This design was run with a modified .lib file in place of the original IHP SG13G2 PDK's. Gate delays, capacitances and power were changed (see the excerpt below), so these are not the results of the original IHP SG13G2. The PDK's .lef, .gds and wire RC files are unchanged.

### config.mk
export PLATFORM = ihp-sg13g2
export DESIGN_NAME = sqrt_iter_core_flat
export DESIGN_NICKNAME = d
export VERILOG_FILES = /design/src/rtl/sqrt_iter_if.sv /design/src/rtl/sqrt_iter_core.sv /design/src/flat_wrapper.sv
export SDC_FILE = /design/constraint.sdc
export NUM_CORES = 1
export LEC_CHECK = 0
export BUFFER_PORTS_ARGS = -buffer_cell sg13g2_buf_2
export CORE_ASPECT_RATIO = 0.75
export CORE_MARGIN = 25
export CORE_UTILIZATION = 30
export CTS_CLUSTER_DIAMETER = 60
export DETAILED_ROUTE_END_ITERATION = 8
export HOLD_SLACK_MARGIN = 0.05
export LIB_FILES = /design/modified/sg13g2_stdcell_typ_1p20V_25C.lib
export PLACE_DENSITY = 0.53
export SYNTH_ARGS = -nofsm -noshare
export SYNTH_HDL_FRONTEND = slang
export SYNTH_SLANG_ARGS = --single-unit
### constraint.sdc
create_clock -name clk_i -period 2.2 [get_ports clk_i]
set_input_delay 0.44 -clock clk_i [delete_from_list [all_inputs] [get_ports clk_i]]
set_output_delay 0.44 -clock clk_i [all_outputs]
set_load 0.005 [all_outputs]
### src/rtl/sqrt_iter_if.sv
// sqrt_iter_if: handshake and result bundle for the iterative square-root core.
//   start    : request, sampled on rising clock edge while the core is idle
//   radicand : 2*RW-bit unsigned operand, captured with an accepted start
//   busy     : iteration in progress
//   done     : one-cycle pulse, results valid from this cycle
//   root     : floor(sqrt(radicand))
//   rem      : radicand - root^2 (never exceeds 2*root)
//   sticky   : rem is non-zero
// master drives the request; slave is the core.
interface sqrt_iter_if #(
  parameter int RW = 12
);
  logic              start;
  logic [2*RW-1:0]   radicand;
  logic              busy;
  logic              done;
  logic [RW-1:0]     root;
  logic [RW:0]       rem;
  logic              sticky;

  modport master (
    output start, radicand,
    input  busy, done, root, rem, sticky
  );

  modport slave (
    input  start, radicand,
    output busy, done, root, rem, sticky
  );
endinterface

### src/rtl/sqrt_iter_core.sv
// sqrt_iter_core: restoring integer square root, one root bit per clock.
// Iteration stage of the half-precision sqrt datapath; sees only
// non-negative integer radicands (specials are resolved upstream).
// Ports:
//   clk_i : clock, all state on rising edge
//   rst_i : asynchronous active-high reset
//   bus   : sqrt_iter_if slave (start/radicand in; busy/done/root/rem/sticky out)
// Latency: start accepted at edge 0, done high after edge RW, so a new
// operation can be accepted every RW+1 clocks.
module sqrt_iter_core #(
  parameter int RW = 12
) (
  input  logic        clk_i,
  input  logic        rst_i,
  sqrt_iter_if.slave  bus
);

  localparam int CW = (RW > 1) ? $clog2(RW) : 1;

  typedef enum logic {IDLE, RUN} state_t;

  state_t          state_q;
  logic [CW-1:0]   cnt_q;
  logic            busy_q;
  logic            done_q;

  // Working registers, kept separate so the outputs hold during RUN.
  logic [2*RW-1:0] rad_q;
  logic [RW-1:0]   wroot_q;
  logic [RW+1:0]   wrem_q;

  // Output registers.
  logic [RW-1:0]   root_q;
  logic [RW:0]     rem_q;
  logic            sticky_q;

  // Next working root/remainder for one restoring step.
  logic [RW+3:0]   minuend;
  logic [RW+3:0]   subtrahend;
  logic [RW+1:0]   trial;
  logic [RW-1:0]   root_d;
  logic [RW+1:0]   rem_d;

  always_comb begin
    minuend    = {wrem_q, rad_q[2*RW-1 -: 2]};
    subtrahend = {2'b00, wroot_q, 2'b01};
    // Compare at full width; the difference itself always fits RW+2 bits
    // when non-negative because the remainder never exceeds 2*root.
    trial      = minuend[RW+1:0] - subtrahend[RW+1:0];
    if (minuend >= subtrahend) begin
      rem_d  = trial;
      root_d = {wroot_q[RW-2:0], 1'b1};
    end else begin
      rem_d  = minuend[RW+1:0];
      root_d = {wroot_q[RW-2:0], 1'b0};
    end
  end

  always_ff @(posedge clk_i or posedge rst_i) begin
    if (rst_i) begin
      state_q  <= IDLE;
      cnt_q    <= '0;
      busy_q   <= 1'b0;
      done_q   <= 1'b0;
      rad_q    <= '0;
      wroot_q  <= '0;
      wrem_q   <= '0;
      root_q   <= '0;
      rem_q    <= '0;
      sticky_q <= 1'b0;
    end else begin
      done_q <= 1'b0;
      case (state_q)
        IDLE: begin
          if (bus.start) begin
            rad_q   <= bus.radicand;
            wroot_q <= '0;
            wrem_q  <= '0;
            cnt_q   <= CW'(RW - 1);
            busy_q  <= 1'b1;
            state_q <= RUN;
          end
        end
        RUN: begin
          rad_q   <= {rad_q[2*RW-3:0], 2'b00};
          wroot_q <= root_d;
          wrem_q  <= rem_d;
          if (cnt_q == '0) begin
            // rem_d <= 2*root < 2^(RW+1), so the low RW+1 bits are exact.
            root_q   <= root_d;
            rem_q    <= rem_d[RW:0];
            sticky_q <= |rem_d;
            done_q   <= 1'b1;
            busy_q   <= 1'b0;
            state_q  <= IDLE;
          end else begin
            cnt_q <= cnt_q - 1'b1;
          end
        end
        default: state_q <= IDLE;
      endcase
    end
  end

  assign bus.busy   = busy_q;
  assign bus.done   = done_q;
  assign bus.root   = root_q;
  assign bus.rem    = rem_q;
  assign bus.sticky = sticky_q;

endmodule

### src/flat_wrapper.sv
// flat-port wrapper written by rule: the top's interface ports become plain ports
module sqrt_iter_core_flat 
#(
  parameter int RW = 12
)
  (clk_i, rst_i, bus_start, bus_radicand, bus_busy, bus_done, bus_root, bus_rem, bus_sticky);
  sqrt_iter_if #(.RW(RW)) bus_i ();
  input  logic clk_i;
  input  logic rst_i;
  input wire logic [$bits(bus_i.start)-1:0] bus_start;
  input wire logic [$bits(bus_i.radicand)-1:0] bus_radicand;
  output wire logic [$bits(bus_i.busy)-1:0] bus_busy;
  output wire logic [$bits(bus_i.done)-1:0] bus_done;
  output wire logic [$bits(bus_i.root)-1:0] bus_root;
  output wire logic [$bits(bus_i.rem)-1:0] bus_rem;
  output wire logic [$bits(bus_i.sticky)-1:0] bus_sticky;
  assign bus_i.start = bus_start;
  assign bus_i.radicand = bus_radicand;
  assign bus_busy = bus_i.busy;
  assign bus_done = bus_i.done;
  assign bus_root = bus_i.root;
  assign bus_rem = bus_i.rem;
  assign bus_sticky = bus_i.sticky;
  sqrt_iter_core #(.RW(RW)) u_core (.clk_i(clk_i), .rst_i(rst_i), .bus(bus_i));
endmodule
### ihp-sg13g2_excerpts/config.mk
# Excerpt of ihp-sg13g2/config.mk
# The design's config.mk overrides what is set with ?=.
export DONT_USE_CELLS += \
sg13g2_lgcp_1 \
sg13g2_sighold \
sg13g2_slgcp_1 \
sg13g2_dfrbp_2
export CORE_MARGIN ?= 17.5
export PLACE_DENSITY ?= 0.65
export MIN_ROUTING_LAYER    ?= Metal2
export MAX_ROUTING_LAYER    ?= Metal5
### ihp-sg13g2_excerpts/tech.lef
# Excerpt of ihp-sg13g2/lef/sg13g2_tech.lef
LAYER Metal2
  TYPE ROUTING ;
  DIRECTION VERTICAL ;
  PITCH 0.48 ;
  WIDTH 0.20 ;
END Metal2
LAYER Metal3
  TYPE ROUTING ;
  DIRECTION HORIZONTAL ;
  PITCH 0.42 ;
  WIDTH 0.20 ;
END Metal3
LAYER Metal4
  TYPE ROUTING ;
  DIRECTION VERTICAL ;
  PITCH 0.48 ;
  WIDTH 0.20 ;
END Metal4
LAYER Metal5
  TYPE ROUTING ;
  DIRECTION HORIZONTAL ;
  PITCH 0.42 ;
  WIDTH 0.20 ;
END Metal5
# Excerpt of ihp-sg13g2/lef/sg13g2_stdcell.lef
SITE CoreSite
  CLASS CORE ;
  SIZE 0.48 BY 3.78 ;
END CoreSite
### ihp-sg13g2_excerpts/setRC.tcl
# Excerpt of ihp-sg13g2/setRC.tcl
# Resistance in kohm and capacitance in pF, per um of wire. Final timing uses extracted values instead.
set_layer_rc -layer Metal2 -resistance 2.53519E-03 -capacitance 1.69121E-04
set_layer_rc -layer Metal3 -resistance 1.54329E-03 -capacitance 1.82832E-04
set_layer_rc -layer Metal4 -resistance 6.31424E-04 -capacitance 1.66454E-04
set_layer_rc -layer Metal5 -resistance 6.84051E-04 -capacitance 8.57431E-05
set_wire_rc -signal -resistance 2.07259E-03 -capacitance 1.73072E-04
set_wire_rc -clock -resistance 2.48603E-03 -capacitance 1.44812E-04
### ihp-sg13g2_excerpts/modified/cells.lib
/* modified .lib: these are not the original PDK's values */
/* Excerpt of the modified library that the flow read. It holds, for a selection of cell families,
   the type with the most instances after synthesis of the first run. Some cells of the worst setup
   path after synthesis of the first run are included. Some of that path's arcs have their delay
   table, with only the index points near the path's slews and loads. Where several tables fit an
   arc's edges, the slowest sets its delay; tables that set no delay on this path are left out. The
   other tables are samples, cut to their first index points. Everything else is left out. */
/* /design/modified/sg13g2_stdcell_typ_1p20V_25C.lib (modified) */
library (sg13g2_stdcell_typ_1p20V_25C) {
  delay_model : table_lookup;
  capacitive_load_unit (1,pf);
  leakage_power_unit : "1pW";
  time_unit : "1ns";
  voltage_unit : "1V";
  nom_voltage : 1.2;
  power_lut_template (POWER_7x7ds1) {
    variable_1 : input_transition_time;
    variable_2 : total_output_net_capacitance;
  }
  lu_table_template (TIMING_DELAY_7x7ds1) {
    variable_1 : input_net_transition;
    variable_2 : total_output_net_capacitance;
  }
  power_lut_template (passive_POWER_7x1ds1) {
    variable_1 : input_transition_time;
  }
  cell (sg13g2_a21oi_1) {
    area : 9.072;
    cell_leakage_power : 119.056;
    pin (Y) {
      direction : "output";
      function : "!((A1*A2)+B1)";
      timing () {
        related_pin : "B1";
        timing_sense : negative_unate;
        timing_type : combinational;
        when : "(A1 * !A2)";
        cell_fall (TIMING_DELAY_7x7ds1) {
          index_1 ("0.0186, 0.0966");
          index_2 ("0.001, 0.0234");
          values ( \
            "0.0233742, 0.0780708", \
            "0.0462509, 0.126549" \
          );
        }
      }
    }
    pin (A1) {
      direction : "input";
      capacitance : 0.00235086;
      rise_capacitance : 0.00232902;
      fall_capacitance : 0.0023727;
    }
    pin (A2) {
      direction : "input";
      capacitance : 0.0023786;
      rise_capacitance : 0.00241474;
      fall_capacitance : 0.00234246;
    }
    pin (B1) {
      direction : "input";
      capacitance : 0.00224507;
      rise_capacitance : 0.00230006;
      fall_capacitance : 0.00219008;
    }
  }
  cell (sg13g2_and2_1) {
    area : 9.072;
    cell_leakage_power : 216.048;
    pin (X) {
      direction : "output";
      function : "(A*B)";
      timing () {
        related_pin : "A";
        timing_sense : positive_unate;
        timing_type : combinational;
        cell_rise (TIMING_DELAY_7x7ds1) {
          index_1 ("0.0186, 0.0966");
          index_2 ("0.001, 0.0234, 0.039");
          values ( \
            "0.0477342, 0.097259, 0.128725", \
            "0.0709108, 0.121136, 0.152548" \
          );
        }
      }
    }
    pin (A) {
      direction : "input";
      capacitance : 0.00223745;
      rise_capacitance : 0.00223905;
      fall_capacitance : 0.00223585;
    }
    pin (B) {
      direction : "input";
      capacitance : 0.00223179;
      rise_capacitance : 0.00227876;
      fall_capacitance : 0.00218481;
    }
  }
  cell (sg13g2_buf_1) {
    area : 7.2576;
    cell_leakage_power : 164.372;
    pin (X) {
      direction : "output";
      function : "A";
    }
    pin (A) {
      direction : "input";
      capacitance : 0.00176544;
      rise_capacitance : 0.00178833;
      fall_capacitance : 0.00174256;
    }
  }
  cell (sg13g2_buf_4) {
    area : 14.5152;
    pin (X) {
      direction : "output";
      function : "A";
      timing () {
        related_pin : "A";
        timing_sense : positive_unate;
        timing_type : combinational;
        cell_fall (TIMING_DELAY_7x7ds1) {
          index_1 ("0.0186, 0.0966");
          index_2 ("0.001, 0.0936");
          values ( \
            "0.0499557, 0.101317", \
            "0.0798761, 0.132044" \
          );
        }
      }
    }
    pin (A) {
      direction : "input";
      capacitance : 0.00288768;
      rise_capacitance : 0.00301018;
      fall_capacitance : 0.00276519;
    }
  }
  cell (sg13g2_dfrbpq_1) {
    area : 48.9888;
    cell_leakage_power : 510.516;
    pin (Q) {
      direction : "output";
      function : "IQ";
      timing () {
        related_pin : "CLK";
        timing_sense : non_unate;
        timing_type : rising_edge;
        cell_rise (TIMING_DELAY_7x7ds1) {
          index_1 ("0.0186, 0.0966, 0.174");
          index_2 ("0.001, 0.0234");
          values ( \
            "0.189138, 0.268083", \
            "0.234598, 0.314239", \
            "0.265658, 0.345152" \
          );
        }
      }
    }
    pin (CLK) {
      direction : "input";
      capacitance : 0.00207726;
      rise_capacitance : 0.00222701;
      fall_capacitance : 0.00190255;
      internal_power () {
        rise_power (passive_POWER_7x1ds1) {
          index_1 ("0.0186, 0.0966, 0.174");
          values ( \
            "0.0110468, 0.0106605, 0.0106869" \
          );
        }
      }
    }
    pin (D) {
      direction : "input";
      capacitance : 0.00106471;
      rise_capacitance : 0.00105715;
      fall_capacitance : 0.00107229;
    }
    pin (RESET_B) {
      direction : "input";
      capacitance : 0.00381499;
      rise_capacitance : 0.00382244;
      fall_capacitance : 0.00380879;
    }
    ff (IQ,IQN) {
      clear : "RESET_B'";
      clocked_on : "CLK";
      next_state : "D";
    }
  }
  cell (sg13g2_inv_1) {
    area : 5.4432;
    cell_leakage_power : 89.4645;
    pin (Y) {
      direction : "output";
      function : "!(A)";
      timing () {
        related_pin : "A";
        timing_sense : negative_unate;
        timing_type : combinational;
        cell_rise (TIMING_DELAY_7x7ds1) {
          index_1 ("0.0186, 0.0966");
          index_2 ("0.001, 0.0234");
          values ( \
            "0.0197421, 0.081501", \
            "0.0382401, 0.122284" \
          );
        }
      }
    }
    pin (A) {
      direction : "input";
      capacitance : 0.00278143;
      rise_capacitance : 0.00283162;
      fall_capacitance : 0.00273124;
    }
  }
  cell (sg13g2_mux2_1) {
    area : 18.144;
    cell_leakage_power : 214.315;
    pin (X) {
      direction : "output";
      function : "(!S*A0)+(S*A1)";
      timing () {
        related_pin : "A0";
        timing_sense : positive_unate;
        timing_type : combinational;
        cell_rise (TIMING_DELAY_7x7ds1) {
          index_1 ("0.0186, 0.0966");
          index_2 ("0.001, 0.0234");
          values ( \
            "0.0692086, 0.131073", \
            "0.100319, 0.162475" \
          );
        }
      }
    }
    pin (A0) {
      direction : "input";
      capacitance : 0.00250249;
      rise_capacitance : 0.00254071;
      fall_capacitance : 0.00246427;
    }
    pin (A1) {
      direction : "input";
      capacitance : 0.00259615;
      rise_capacitance : 0.00263421;
      fall_capacitance : 0.00255809;
    }
    pin (S) {
      direction : "input";
      capacitance : 0.00454528;
      rise_capacitance : 0.00458693;
      fall_capacitance : 0.00450363;
    }
  }
  cell (sg13g2_nand2_1) {
    area : 7.2576;
    cell_leakage_power : 125.118;
    pin (Y) {
      direction : "output";
      function : "!(A*B)";
      internal_power () {
        related_pin : "B";
        rise_power (POWER_7x7ds1) {
          index_1 ("0.0186, 0.0966, 0.174");
          index_2 ("0.001, 0.0234");
          values ( \
            "0.00295395, 0.00317737", \
            "0.00272294, 0.00297123", \
            "0.00289911, 0.00287784" \
          );
        }
      }
    }
    pin (A) {
      direction : "input";
      capacitance : 0.00251076;
      rise_capacitance : 0.00254705;
      fall_capacitance : 0.00247447;
    }
    pin (B) {
      direction : "input";
      capacitance : 0.00259096;
      rise_capacitance : 0.00269355;
      fall_capacitance : 0.00248837;
    }
  }
  cell (sg13g2_nand3_1) {
    area : 9.072;
    pin (Y) {
      direction : "output";
      function : "!(A*B*C)";
      timing () {
        related_pin : "B";
        timing_sense : negative_unate;
        timing_type : combinational;
        cell_rise (TIMING_DELAY_7x7ds1) {
          index_1 ("0.0186, 0.0966");
          index_2 ("0.001, 0.0234");
          values ( \
            "0.0262881, 0.0828548", \
            "0.0507718, 0.121416" \
          );
        }
      }
    }
    pin (A) {
      direction : "input";
      capacitance : 0.0025054;
      rise_capacitance : 0.00253669;
      fall_capacitance : 0.00247411;
    }
    pin (B) {
      direction : "input";
      capacitance : 0.00261826;
      rise_capacitance : 0.00270997;
      fall_capacitance : 0.00252654;
    }
    pin (C) {
      direction : "input";
      capacitance : 0.00259188;
      rise_capacitance : 0.00269722;
      fall_capacitance : 0.00248654;
    }
  }
  cell (sg13g2_nor2b_1) {
    area : 9.072;
    cell_leakage_power : 123.745;
    pin (Y) {
      direction : "output";
      function : "!(A+!B_N)";
    }
    pin (A) {
      direction : "input";
      capacitance : 0.00236802;
      rise_capacitance : 0.00242788;
      fall_capacitance : 0.00230816;
    }
    pin (B_N) {
      direction : "input";
      capacitance : 0.0018354;
      rise_capacitance : 0.00185987;
      fall_capacitance : 0.00181095;
    }
  }
  cell (sg13g2_nor4_2) {
    area : 21.7728;
    pin (Y) {
      direction : "output";
      function : "!(A+B+C+D)";
      timing () {
        related_pin : "A";
        timing_sense : negative_unate;
        timing_type : combinational;
        cell_rise (TIMING_DELAY_7x7ds1) {
          index_1 ("0.0186, 0.0966");
          index_2 ("0.001, 0.0468");
          values ( \
            "0.125661, 0.436309", \
            "0.154426, 0.465696" \
          );
        }
      }
    }
    pin (A) {
      direction : "input";
      capacitance : 0.00466469;
      rise_capacitance : 0.0046108;
      fall_capacitance : 0.00471857;
    }
    pin (B) {
      direction : "input";
      capacitance : 0.0046309;
      rise_capacitance : 0.00461685;
      fall_capacitance : 0.00464495;
    }
    pin (C) {
      direction : "input";
      capacitance : 0.00459437;
      rise_capacitance : 0.00461712;
      fall_capacitance : 0.00457162;
    }
    pin (D) {
      direction : "input";
      capacitance : 0.00448252;
      rise_capacitance : 0.00463213;
      fall_capacitance : 0.0043329;
    }
  }
  cell (sg13g2_o21ai_1) {
    area : 9.072;
    cell_leakage_power : 205.157;
    pin (Y) {
      direction : "output";
      function : "!((A1+A2)*B1)";
      timing () {
        related_pin : "A1";
        timing_sense : negative_unate;
        timing_type : combinational;
        cell_rise (TIMING_DELAY_7x7ds1) {
          index_1 ("0.0186, 0.0966, 0.174");
          index_2 ("0.001, 0.0234");
          values ( \
            "0.05481, 0.183374", \
            "0.0781856, 0.209946", \
            "0.0933849, 0.232687" \
          );
        }
      }
      internal_power () {
        related_pin : "B1";
        rise_power (POWER_7x7ds1) {
          index_1 ("0.0186, 0.0966, 0.174");
          index_2 ("0.001, 0.0234");
          values ( \
            "0.00246838, 0.00321691", \
            "0.00224484, 0.0028729", \
            "0.00246096, 0.00266206" \
          );
        }
      }
    }
    pin (A1) {
      direction : "input";
      capacitance : 0.00225894;
      rise_capacitance : 0.002321;
      fall_capacitance : 0.00219688;
    }
    pin (A2) {
      direction : "input";
      capacitance : 0.0022382;
      rise_capacitance : 0.00236345;
      fall_capacitance : 0.00211295;
    }
    pin (B1) {
      direction : "input";
      capacitance : 0.00215045;
      rise_capacitance : 0.00221075;
      fall_capacitance : 0.00209016;
    }
  }
  cell (sg13g2_or2_1) {
    area : 9.072;
    cell_leakage_power : 127.533;
    pin (X) {
      direction : "output";
      function : "(A+B)";
      timing () {
        related_pin : "A";
        timing_sense : positive_unate;
        timing_type : combinational;
        cell_rise (TIMING_DELAY_7x7ds1) {
          index_1 ("0.0186, 0.0966");
          index_2 ("0.001, 0.0234, 0.039");
          values ( \
            "0.042275, 0.0917557, 0.124331", \
            "0.0701478, 0.120021, 0.152636" \
          );
        }
      }
    }
    pin (A) {
      direction : "input";
      capacitance : 0.00254281;
      rise_capacitance : 0.00253308;
      fall_capacitance : 0.00255254;
    }
    pin (B) {
      direction : "input";
      capacitance : 0.00236603;
      rise_capacitance : 0.00241943;
      fall_capacitance : 0.00231263;
    }
  }
  cell (sg13g2_xnor2_1) {
    area : 14.5152;
    cell_leakage_power : 268.778;
    pin (Y) {
      direction : "output";
      function : "!(A^B)";
      timing () {
        related_pin : "A";
        timing_sense : non_unate;
        timing_type : combinational;
        cell_rise (TIMING_DELAY_7x7ds1) {
          index_1 ("0.0186, 0.0966");
          index_2 ("0.001, 0.0234");
          values ( \
            "0.0402531, 0.137947", \
            "0.060634, 0.161751" \
          );
        }
      }
    }
    pin (A) {
      direction : "input";
      capacitance : 0.00382282;
      rise_capacitance : 0.00384539;
      fall_capacitance : 0.00380025;
    }
    pin (B) {
      direction : "input";
      capacitance : 0.00346005;
      rise_capacitance : 0.00347453;
      fall_capacitance : 0.00344557;
    }
  }
}
Results with the modified .lib:
# Use of the excerpt's cells after synthesis of the first run
[synth_cells_by_type]
columns = ["lib_cell", "n", "area_um2"]
rows = [
  ["dfrbpq_1", 83, 4066.1],
  ["nand2_1", 60, 435.5],
  ["o21ai_1", 58, 526.2],
  ["a21oi_1", 47, 426.4],
  ["buf_1", 39, 283.0],
  ["nor2b_1", 34, 308.4],
  ["mux2_1", 22, 399.2],
  ["inv_1", 21, 114.3],
  ["xnor2_1", 13, 188.7],
  ["nand3_1", 10, 90.7],
  ["or2_1", 7, 63.5],
  ["and2_1", 5, 45.4],
  ["nor4_2", 3, 65.3],
  ["buf_4", 2, 29.0],
  ["other types (20)", 151, 1649.1],
  ["total", 555, 8690.8],
]

# Cell delays on the worst setup path before layout of the first run
# OpenSTA, ideal clock, no wires.
[synth_launch]
kind = "register to register"
launch_clock_arrival_ns = 0.0000
[synth_path_arcs]
columns = ["lib_cell", "pins", "edges", "in_slew_ns", "fanout", "load_cap_pF", "arc_delay_ns"]
rows = [
  ["dfrbpq_1", "CLK -> Q", "rise -> rise", 0.0000, 1, 0.0068, 0.1987],
  ["buf_8", "A -> X", "rise -> rise", 0.0477, 10, 0.0256, 0.0637],
  ["nor2b_2", "B_N -> Y", "rise -> rise", 0.0220, 5, 0.0119, 0.1272],
  ["a21oi_1", "B1 -> Y", "rise -> fall", 0.0809, 1, 0.0023, 0.0460],
  ["a221oi_1", "B2 -> Y", "fall -> rise", 0.0420, 3, 0.0116, 0.2216],
  ["nor3_2", "B -> Y", "rise -> fall", 0.2237, 3, 0.0093, 0.1056],
  ["a21o_1", "A2 -> X", "fall -> fall", 0.0710, 1, 0.0028, 0.1330],
  ["buf_4", "A -> X", "fall -> fall", 0.0286, 10, 0.0243, 0.0668],
  ["nand3_1", "B -> Y", "fall -> rise", 0.0269, 2, 0.0050, 0.0392],
  ["nand4_1", "C -> Y", "rise -> fall", 0.0436, 1, 0.0047, 0.1043],
  ["nor4_2", "A -> Y", "fall -> rise", 0.0815, 1, 0.0027, 0.1604],
  ["nand4_1", "B -> Y", "rise -> fall", 0.1102, 1, 0.0018, 0.0953],
  ["nor2b_1", "B_N -> Y", "fall -> fall", 0.0616, 1, 0.0011, 0.0876],
]
[synth_capture]
arrival_ns = 1.4494
required_time_ns = 2.0567
path_slack_ns = 0.6074

Results with the modified .lib:
==> summary.log, run 1 <==
INFO  status         outcome=finished with violations
INFO  status         failed_checks=fanout limit
INFO  critical_path  worst_ep_arrival_time=2050ps
INFO  finish         stdcell_area=10,000um^2
INFO  sta            slew_viol_final=0
INFO  detailed_routing postRouteWirelength=17.9mm
INFO  floorplanning  tapCellCount=0
INFO  yosys          avgSynthCellArea=15.7um^2
INFO  sta            achievable-frequency=503MHz
INFO  placed_design  gp_congestion=0.507
INFO  sta            tns=0ps
INFO  yosys          ys_warn_count=1
INFO  critical_path  worst-setup-path-type=flop to flop
INFO  clock_network  postCtsSetupBuffers=0
INFO  yosys          ys_types=34
INFO  finish         areaGrowthSynthToFinish=15.4%
INFO  critical_path  flop2flop_setup_slack=210ps
INFO  grt            global_route.overflow_total=0
INFO  finish         mostFrequentLayoutCell=sg13g2_dfrbpq_1
INFO  sta            worst_slack=212ps
INFO  floorplanning  row_count=38
INFO  detailed_routing ant_nets=0
INFO  critical_path  crit-reg2reg-launch=u_core.rad_q[22]
INFO  finish         insertedDiodeCount=0
INFO  critical_path  critical_path.reg2reg.endpoint=u_core.bus.sticky
INFO  detailed_routing first_iter_violations=249
INFO  sta            max_slew_margin=87.8%
INFO  detailed_routing first_pass_iters=4
INFO  clock_network  ctsRootBufferMaster=sg13g2_buf_8
INFO  detailed_routing avgRoutedWirePerCell=27.6um
INFO  placed_design  post_dp_cell_area=9160um^2
INFO  sta            drv_fanout=1
INFO  critical_path  crit_path_max_fanout=7
INFO  sta            fin_worst_skew=10.0ps
INFO  grt            grt_first_pass_wirelength=27.8mm
INFO  floorplanning  core_area=28,100um^2
INFO  worst_hold_path min_path_type=flop to flop
INFO  worst_hold_path hold-path-endpoint=u_core.rad_q[20]
INFO  yosys          ys_seq_area_share=46.8%
INFO  yosys          syn-num-nets=582
INFO  grt            first_global_vias=4,259
INFO  placed_design  dp.final_hpwl=14.1mm
INFO  detailed_routing routed-via-count=4,060
INFO  grt            grt.total_usage=4.96%
INFO  sta            min_period=1990ps
INFO  sta            setup_violations=0
INFO  worst_hold_path whs_path_depth=2
INFO  yosys          netlist_instances=555
INFO  detailed_routing route.detailed.vias_per_inst=6.26
INFO  grt            grt_antenna_before_repair=0
INFO  critical_path  cp_data_required_time=2260ps
INFO  critical_path  worst_setup_path_start_kind=flop
INFO  critical_path  worstPathCellList=buf_1 > o21ai_1 > a21oi_2 > a221oi_1 > or2_1 > buf_1 > a21oi_1 > o21ai_1 > nand4_1 > nor4_2 > nand4_1 > nor2b_1
INFO  detailed_routing post_route_drc_violation_count=0
INFO  floorplanning  die_h=197um
INFO  clock_network  clock_latency=210ps
INFO  grt            grt_start_max_net_pins=17
INFO  clock_network  max-clock-path-buffers=2
INFO  placed_design  placement.setup.worst_slack=249ps
INFO  clock_network  cts_htree_levels=4
INFO  critical_path  number_of_cells_traversed_by_the_worst_register_to_register_path=12
INFO  yosys          synth.cell_area=8690um^2
INFO  floorplanning  floorplan.die_area=48,700um^2
INFO  finish         num-nets-final=665
INFO  clock_network  clkSinkCount=83
INFO  critical_path  critPathCaptureType=flop
INFO  job            drv_cap=0
INFO  finish         layout_cell_share_with_drive_strength_beyond_1=14.8%
INFO  critical_path  crit_path_max_incr_delay=290ps
INFO  finish         final_cell_mix=83 x sg13g2_dfrbpq_1, 67 x sg13g2_buf_2, 61 x sg13g2_buf_1
INFO  sta            hold_viol_final=0
INFO  clock_network  numCtsBuffers=17
INFO  floorplanning  pin_count=55
INFO  clock_network  cts.reportedPaths.clkPinSlew=20ps
INFO  placed_design  portBuffers=54
INFO  sta            post-route-period-util=90.4%
INFO  critical_path  worst_path_max_delay_cell=sg13g2_a221oi_1
INFO  yosys          yosys_register_bits=83
INFO  sta            worst_slew_pin_slew=307ps
INFO  floorplanning  initial_core_util=30.9%
INFO  clock_network  tritoncts_clock_tree=built
INFO  floorplanning  dieWidth=247um
INFO  sta            grt_setup_unrepaired=no
INFO  worst_hold_path hold_path.startpoint=u_core.rad_q[18]
-- layer usage --
layer / global-route usage (%) / wire [um] / vias to the layer above
Metal1: - / - / 2133
Metal2: 11.0 / 8650 / 1869
Metal3: 9.02 / 9070 / 58
Metal4: 0 / 207 / 0
Metal5: 0 / 0 / -
-- registers in the layout (all words and copies together) (netlist names), 4 cells and up --
signal / cells
u_core.bus.root: 12
u_core.bus.rem: 13
u_core.cnt_q: 4
u_core.wrem_q: 14
u_core.rad_q: 24
u_core.wroot_q: 12
-- logic make-up after synthesis --
logic type / count (synthesis) / synth area share (%)
muxes: 22 / 4.59
xor gates and xnor gates: 15 / 2.51
DFF: 83 / 46.8
AOI/OAI and AO/OA: 135 / 15.4
buffers and inverters: 73 / 6.70
and+or+nand+nor: 227 / 24.0
-- synthesized netlist by cell type --
master | number | share of area [%]
sg13g2_or2_1 | 7 | 0.73
sg13g2_nand2_1 | 60 | 5.0
sg13g2_or3_1 | 1 | 0.15
sg13g2_a21oi_1 | 47 | 4.9
sg13g2_xor2_1 | 2 | 0.33
sg13g2_nor4_1 | 6 | 0.75
sg13g2_dfrbpq_1 | 83 | 47
sg13g2_mux2_1 | 22 | 4.6
sg13g2_buf_8 | 4 | 1.1
sg13g2_nor2b_2 | 3 | 0.44
sg13g2_nor3_1 | 22 | 2.3
sg13g2_and2_1 | 5 | 0.52
sg13g2_a221oi_1 | 6 | 1.0
sg13g2_a21o_1 | 17 | 2.5
sg13g2_buf_2 | 6 | 0.63
sg13g2_nand3b_1 | 14 | 2.0
sg13g2_o21ai_1 | 58 | 6.1
sg13g2_xnor2_1 | 13 | 2.2
sg13g2_nand3_1 | 10 | 1.0
sg13g2_inv_1 | 21 | 1.3
sg13g2_nand4_1 | 7 | 0.88
sg13g2_buf_1 | 39 | 3.3
sg13g2_a22oi_1 | 4 | 0.50
sg13g2_and4_1 | 4 | 0.67
sg13g2_nor2b_1 | 34 | 3.5
sg13g2_a21oi_2 | 3 | 0.50
sg13g2_nand2b_1 | 17 | 1.8
sg13g2_and3_1 | 1 | 0.15
sg13g2_or4_1 | 3 | 0.50
sg13g2_nor3_2 | 2 | 0.38
sg13g2_nor4_2 | 3 | 0.75
sg13g2_inv_2 | 1 | 0.084
sg13g2_buf_4 | 2 | 0.33
sg13g2_nor2_1 | 28 | 2.3
-- worst max-delay path by stage --
| stage | start | endpoint | slack [ps] | cells after the start |
|---|---|---|---|---|
| after CTS | u_core.rad_q[22] | u_core.bus.sticky | 220 | 12 |
| after global placement | u_core.rad_q[22] | u_core.bus.sticky | 280 | 12 |
| after floorplan | rst_i | u_core.bus.busy | 420 | 1 |
| final | u_core.rad_q[22] | u_core.bus.sticky | 210 | 12 |
| after global routing | u_core.rad_q[22] | u_core.bus.sticky | 6 | 12 |
| after detailed placement | u_core.rad_q[22] | u_core.bus.sticky | 250 | 12 |
-- through the flow --
step                      hold WS, ps  utilization (%)  instances
after global routing              307             35.7        649
final                             301             35.7        649
after detailed placement          295             32.6        619
after global placement            288             32.6        619
after CTS                         301             35.7        649
after floorplan                   282                -        555
-- final cells by class --
cell class / count / area, um^2
clock buffer: 30 / 867
multi-input combinational: 399 / 4040
inverter: 22 / 122
fill: 1818 / 18100
timing repair buffer: 115 / 933
sequential: 83 / 4070
-- timing repair --
| action | 4_1_cts | 5_1_grt |
|---|---|---|
| endpoints found under the setup margin | 0 | 1 |
| gates resized for setup | 0 | 0 |
| hold buffers | 0 | 0 |
-- worst max-delay path, delay by kind of cell (launching register included) --
kind / cells / cell delay [ps]
buf+inv: 2 / 240
flops: 1 / 220
compound gates: 5 / 660
simple gates: 5 / 740
Power of run 1 is not shown: default switching activity piles up to over one toggle a cycle in this logic, so the estimate is an artifact.
==> run 2, diff against run 1 <==
- PLACE_DENSITY: 0.53 -> 0.54
- clock period: 2.2 -> 1.62 ns (I/O delays scaled with it)
Results with the modified .lib:
==> summary.log, run 2 (synthesized netlist as in run 1, its figures left out) <==
INFO  placed_design  portBuffers=54
INFO  placed_design  placed_cells=728
INFO  sta            tns=-73.9ps
INFO  floorplanning  row_count=38
INFO  placed_design  gp_congestion=0.493
INFO  grt            grt_antenna_before_repair=0
INFO  detailed_routing dr_wl_metal3=9.25mm
INFO  critical_path  setup.worst_path.start=u_core.wroot_q[4]
INFO  clock_network  ctsRootBufferMaster=sg13g2_buf_8
INFO  critical_path  worst_ep_arrival_time=1760ps
INFO  critical_path  crit-reg2reg-launch=u_core.wroot_q[4]
INFO  detailed_routing detail_route.wirelength.metal2=9.78mm
INFO  critical_path  critPathCaptureType=flop
INFO  grt            grt.total_usage=5.40%
INFO  detailed_routing first_pass_iters=4
INFO  critical_path  worst_path_max_delay_cell=sg13g2_dfrbpq_2
INFO  detailed_routing metal4_length=390um
INFO  worst_hold_path hold-path-endpoint=u_core.rad_q[0]
INFO  clock_network  cts_htree_levels=4
INFO  critical_path  worst_setup_path_start_kind=flop
INFO  detailed_routing post_route_drc_violation_count=0
INFO  finish         layout_cell_share_with_drive_strength_beyond_1=19.6%
INFO  sta            min_period=1690ps
INFO  worst_hold_path hold_path.startpoint=bus_radicand[0]
INFO  critical_path  crit_path_max_incr_delay=240ps
INFO  clock_network  cts.reportedPaths.clkPinSlew=20ps
INFO  finish         final_cell_mix=165 x sg13g2_buf_1, 89 x sg13g2_buf_2, 77 x sg13g2_dfrbpq_1
INFO  placed_design  dp.final_hpwl=15.0mm
INFO  worst_hold_path whs_path_depth=3
INFO  status         outcome=finished with violations
INFO  status         failed_checks=fanout limit, setup timing
INFO  finish         insertedDiodeCount=0
INFO  detailed_routing route.detailed.vias_per_inst=5.81
INFO  clock_network  max-clock-path-buffers=2
INFO  detailed_routing postRouteWirelength=19.4mm
INFO  floorplanning  core_area=28,100um^2
INFO  worst_hold_path min_path_type=input pin to flop
INFO  finish         num-nets-final=795
INFO  finish         areaGrowthSynthToFinish=29.1%
INFO  detailed_routing avgRoutedWirePerCell=24.9um
INFO  sta            worst_slew_pin_slew=180ps
INFO  floorplanning  pin_count=55
INFO  sta            grt_setup_unrepaired=yes
INFO  sta            post-route-period-util=105%
INFO  grt            first_global_vias=4,731
INFO  sta            worst_slack=-73.9ps
INFO  clock_network  postCtsHoldBufs=0
INFO  critical_path  flop2flop_setup_slack=-70ps
INFO  floorplanning  die_h=197um
INFO  clock_network  tritoncts_clock_tree=built
INFO  floorplanning  floorplan.die_area=48,700um^2
INFO  floorplanning  dieWidth=247um
INFO  clock_network  clock_latency=210ps
INFO  clock_network  numCtsBuffers=17
INFO  sta            drv_fanout=1
INFO  critical_path  crit_path_max_fanout=4
INFO  grt            grt_start_max_net_pins=17
INFO  finish         largest_register_ff_count=24
INFO  floorplanning  tapCellCount=0
INFO  critical_path  worstPathCellList=buf_8 > nand3b_1 > and2_1 > a221oi_1 > buf_2 > nor3_2 > a21o_1 > a221oi_1 > nor3_2 > nor4_2 > nand4_1 > nor2b_1
INFO  finish         mostFrequentLayoutCell=sg13g2_buf_1
INFO  sta            achievable-frequency=590MHz
INFO  sta            hold_viol_final=0
INFO  detailed_routing first_iter_violations=209
INFO  critical_path  worst-setup-path-type=flop to flop
INFO  grt            global_route.overflow_total=0
INFO  floorplanning  initial_core_util=30.9%
INFO  clock_network  clkSinkCount=83
INFO  detailed_routing ant_nets=0
INFO  critical_path  number_of_cells_traversed_by_the_worst_register_to_register_path=12
INFO  sta            setup_violations=1
INFO  sta            fin_worst_skew=11.2ps
INFO  finish         finish.cell_count_without_fillers=779
INFO  critical_path  critical_path.reg2reg.endpoint=u_core.bus.sticky
INFO  grt            grt_first_pass_wirelength=30.5mm
INFO  critical_path  cp_data_required_time=1680ps
INFO  sta            slew_viol_final=0
INFO  job            drv_cap=0
INFO  detailed_routing routed-via-count=4,523
INFO  finish         largest_register=u_core.rad_q
INFO  sta            max_slew_margin=92.8%
## run 2: changes by cell type in the layout (fill, tap and decap cells not counted), moves of 4 or more
cell and delta:
sg13g2_buf_1 +104, sg13g2_buf_2 +22, sg13g2_dfrbpq_1 -6, sg13g2_dfrbpq_2 +6, sg13g2_nor3_1 -5, sg13g2_nor3_2 +5, sg13g2_nor4_1 -5, sg13g2_nor4_2 +5
sg13g2_a21oi_1 -4, sg13g2_a21oi_2 +4
## run 2: how the worst max path moves through the flow
stage                         to  slack [ps]  cells past startpoint
6_report       u_core.bus.sticky         -70                     12
5_1_grt        u_core.bus.sticky        -200                     12
4_1_cts        u_core.bus.sticky         -50                     12
3_5_place_dp   u_core.bus.sticky        -180                     11
3_3_place_gp   u_core.bus.sticky         -90                     11
2_1_floorplan  u_core.bus.sticky          30                     12
## run 2: routing by layer
| layer | track usage, % | part of all wire (%) | up-vias |
|---|---|---|---|
| Metal1 | - | - | 2403 |
| Metal2 | 12.7 | 50 | 2039 |
| Metal3 | 9.23 | 48 | 81 |
| Metal4 | 0 | 2.0 | 0 |
| Metal5 | 0 | 0 | - |
## run 2: area by class of cell
cell class,instances,area [um^2]
flip-flops and latches,83,4080
clock buffers,30,867
multi-input cells,399,4190
inverters,22,123
fillers,1775,16900
repair buffers,245,1960
## run 2: timing repair
item	in CTS	in global routing
setup endpoints to repair	4	15
cloned	0	0
pin swaps	19	22
resized for setup	24	23
setup buffers	15	9
## run 2: critical path: cells and delay by family, from the launching register on
family	cells	cell delay [ps]
AO/OA/AOI/OAI	3	450
buffers and inverters	2	170
flip-flops	1	240
AND/OR/NAND/NOR	7	680
## run 2: stage by stage
stage	setup WS [ps]	cell area, um^2	hold slack [ps]	utilization [%]
2_1_floorplan	27.4	8690	282	-
3_3_place_gp	-94.6	9980	287	35.5
3_5_place_dp	-176	9980	291	35.5
4_1_cts	-51.7	11100	272	39.4
5_1_grt	-199	11200	284	39.9
6_report	-73.9	11200	286	39.9
Power of run 2 is left out for the same reason.
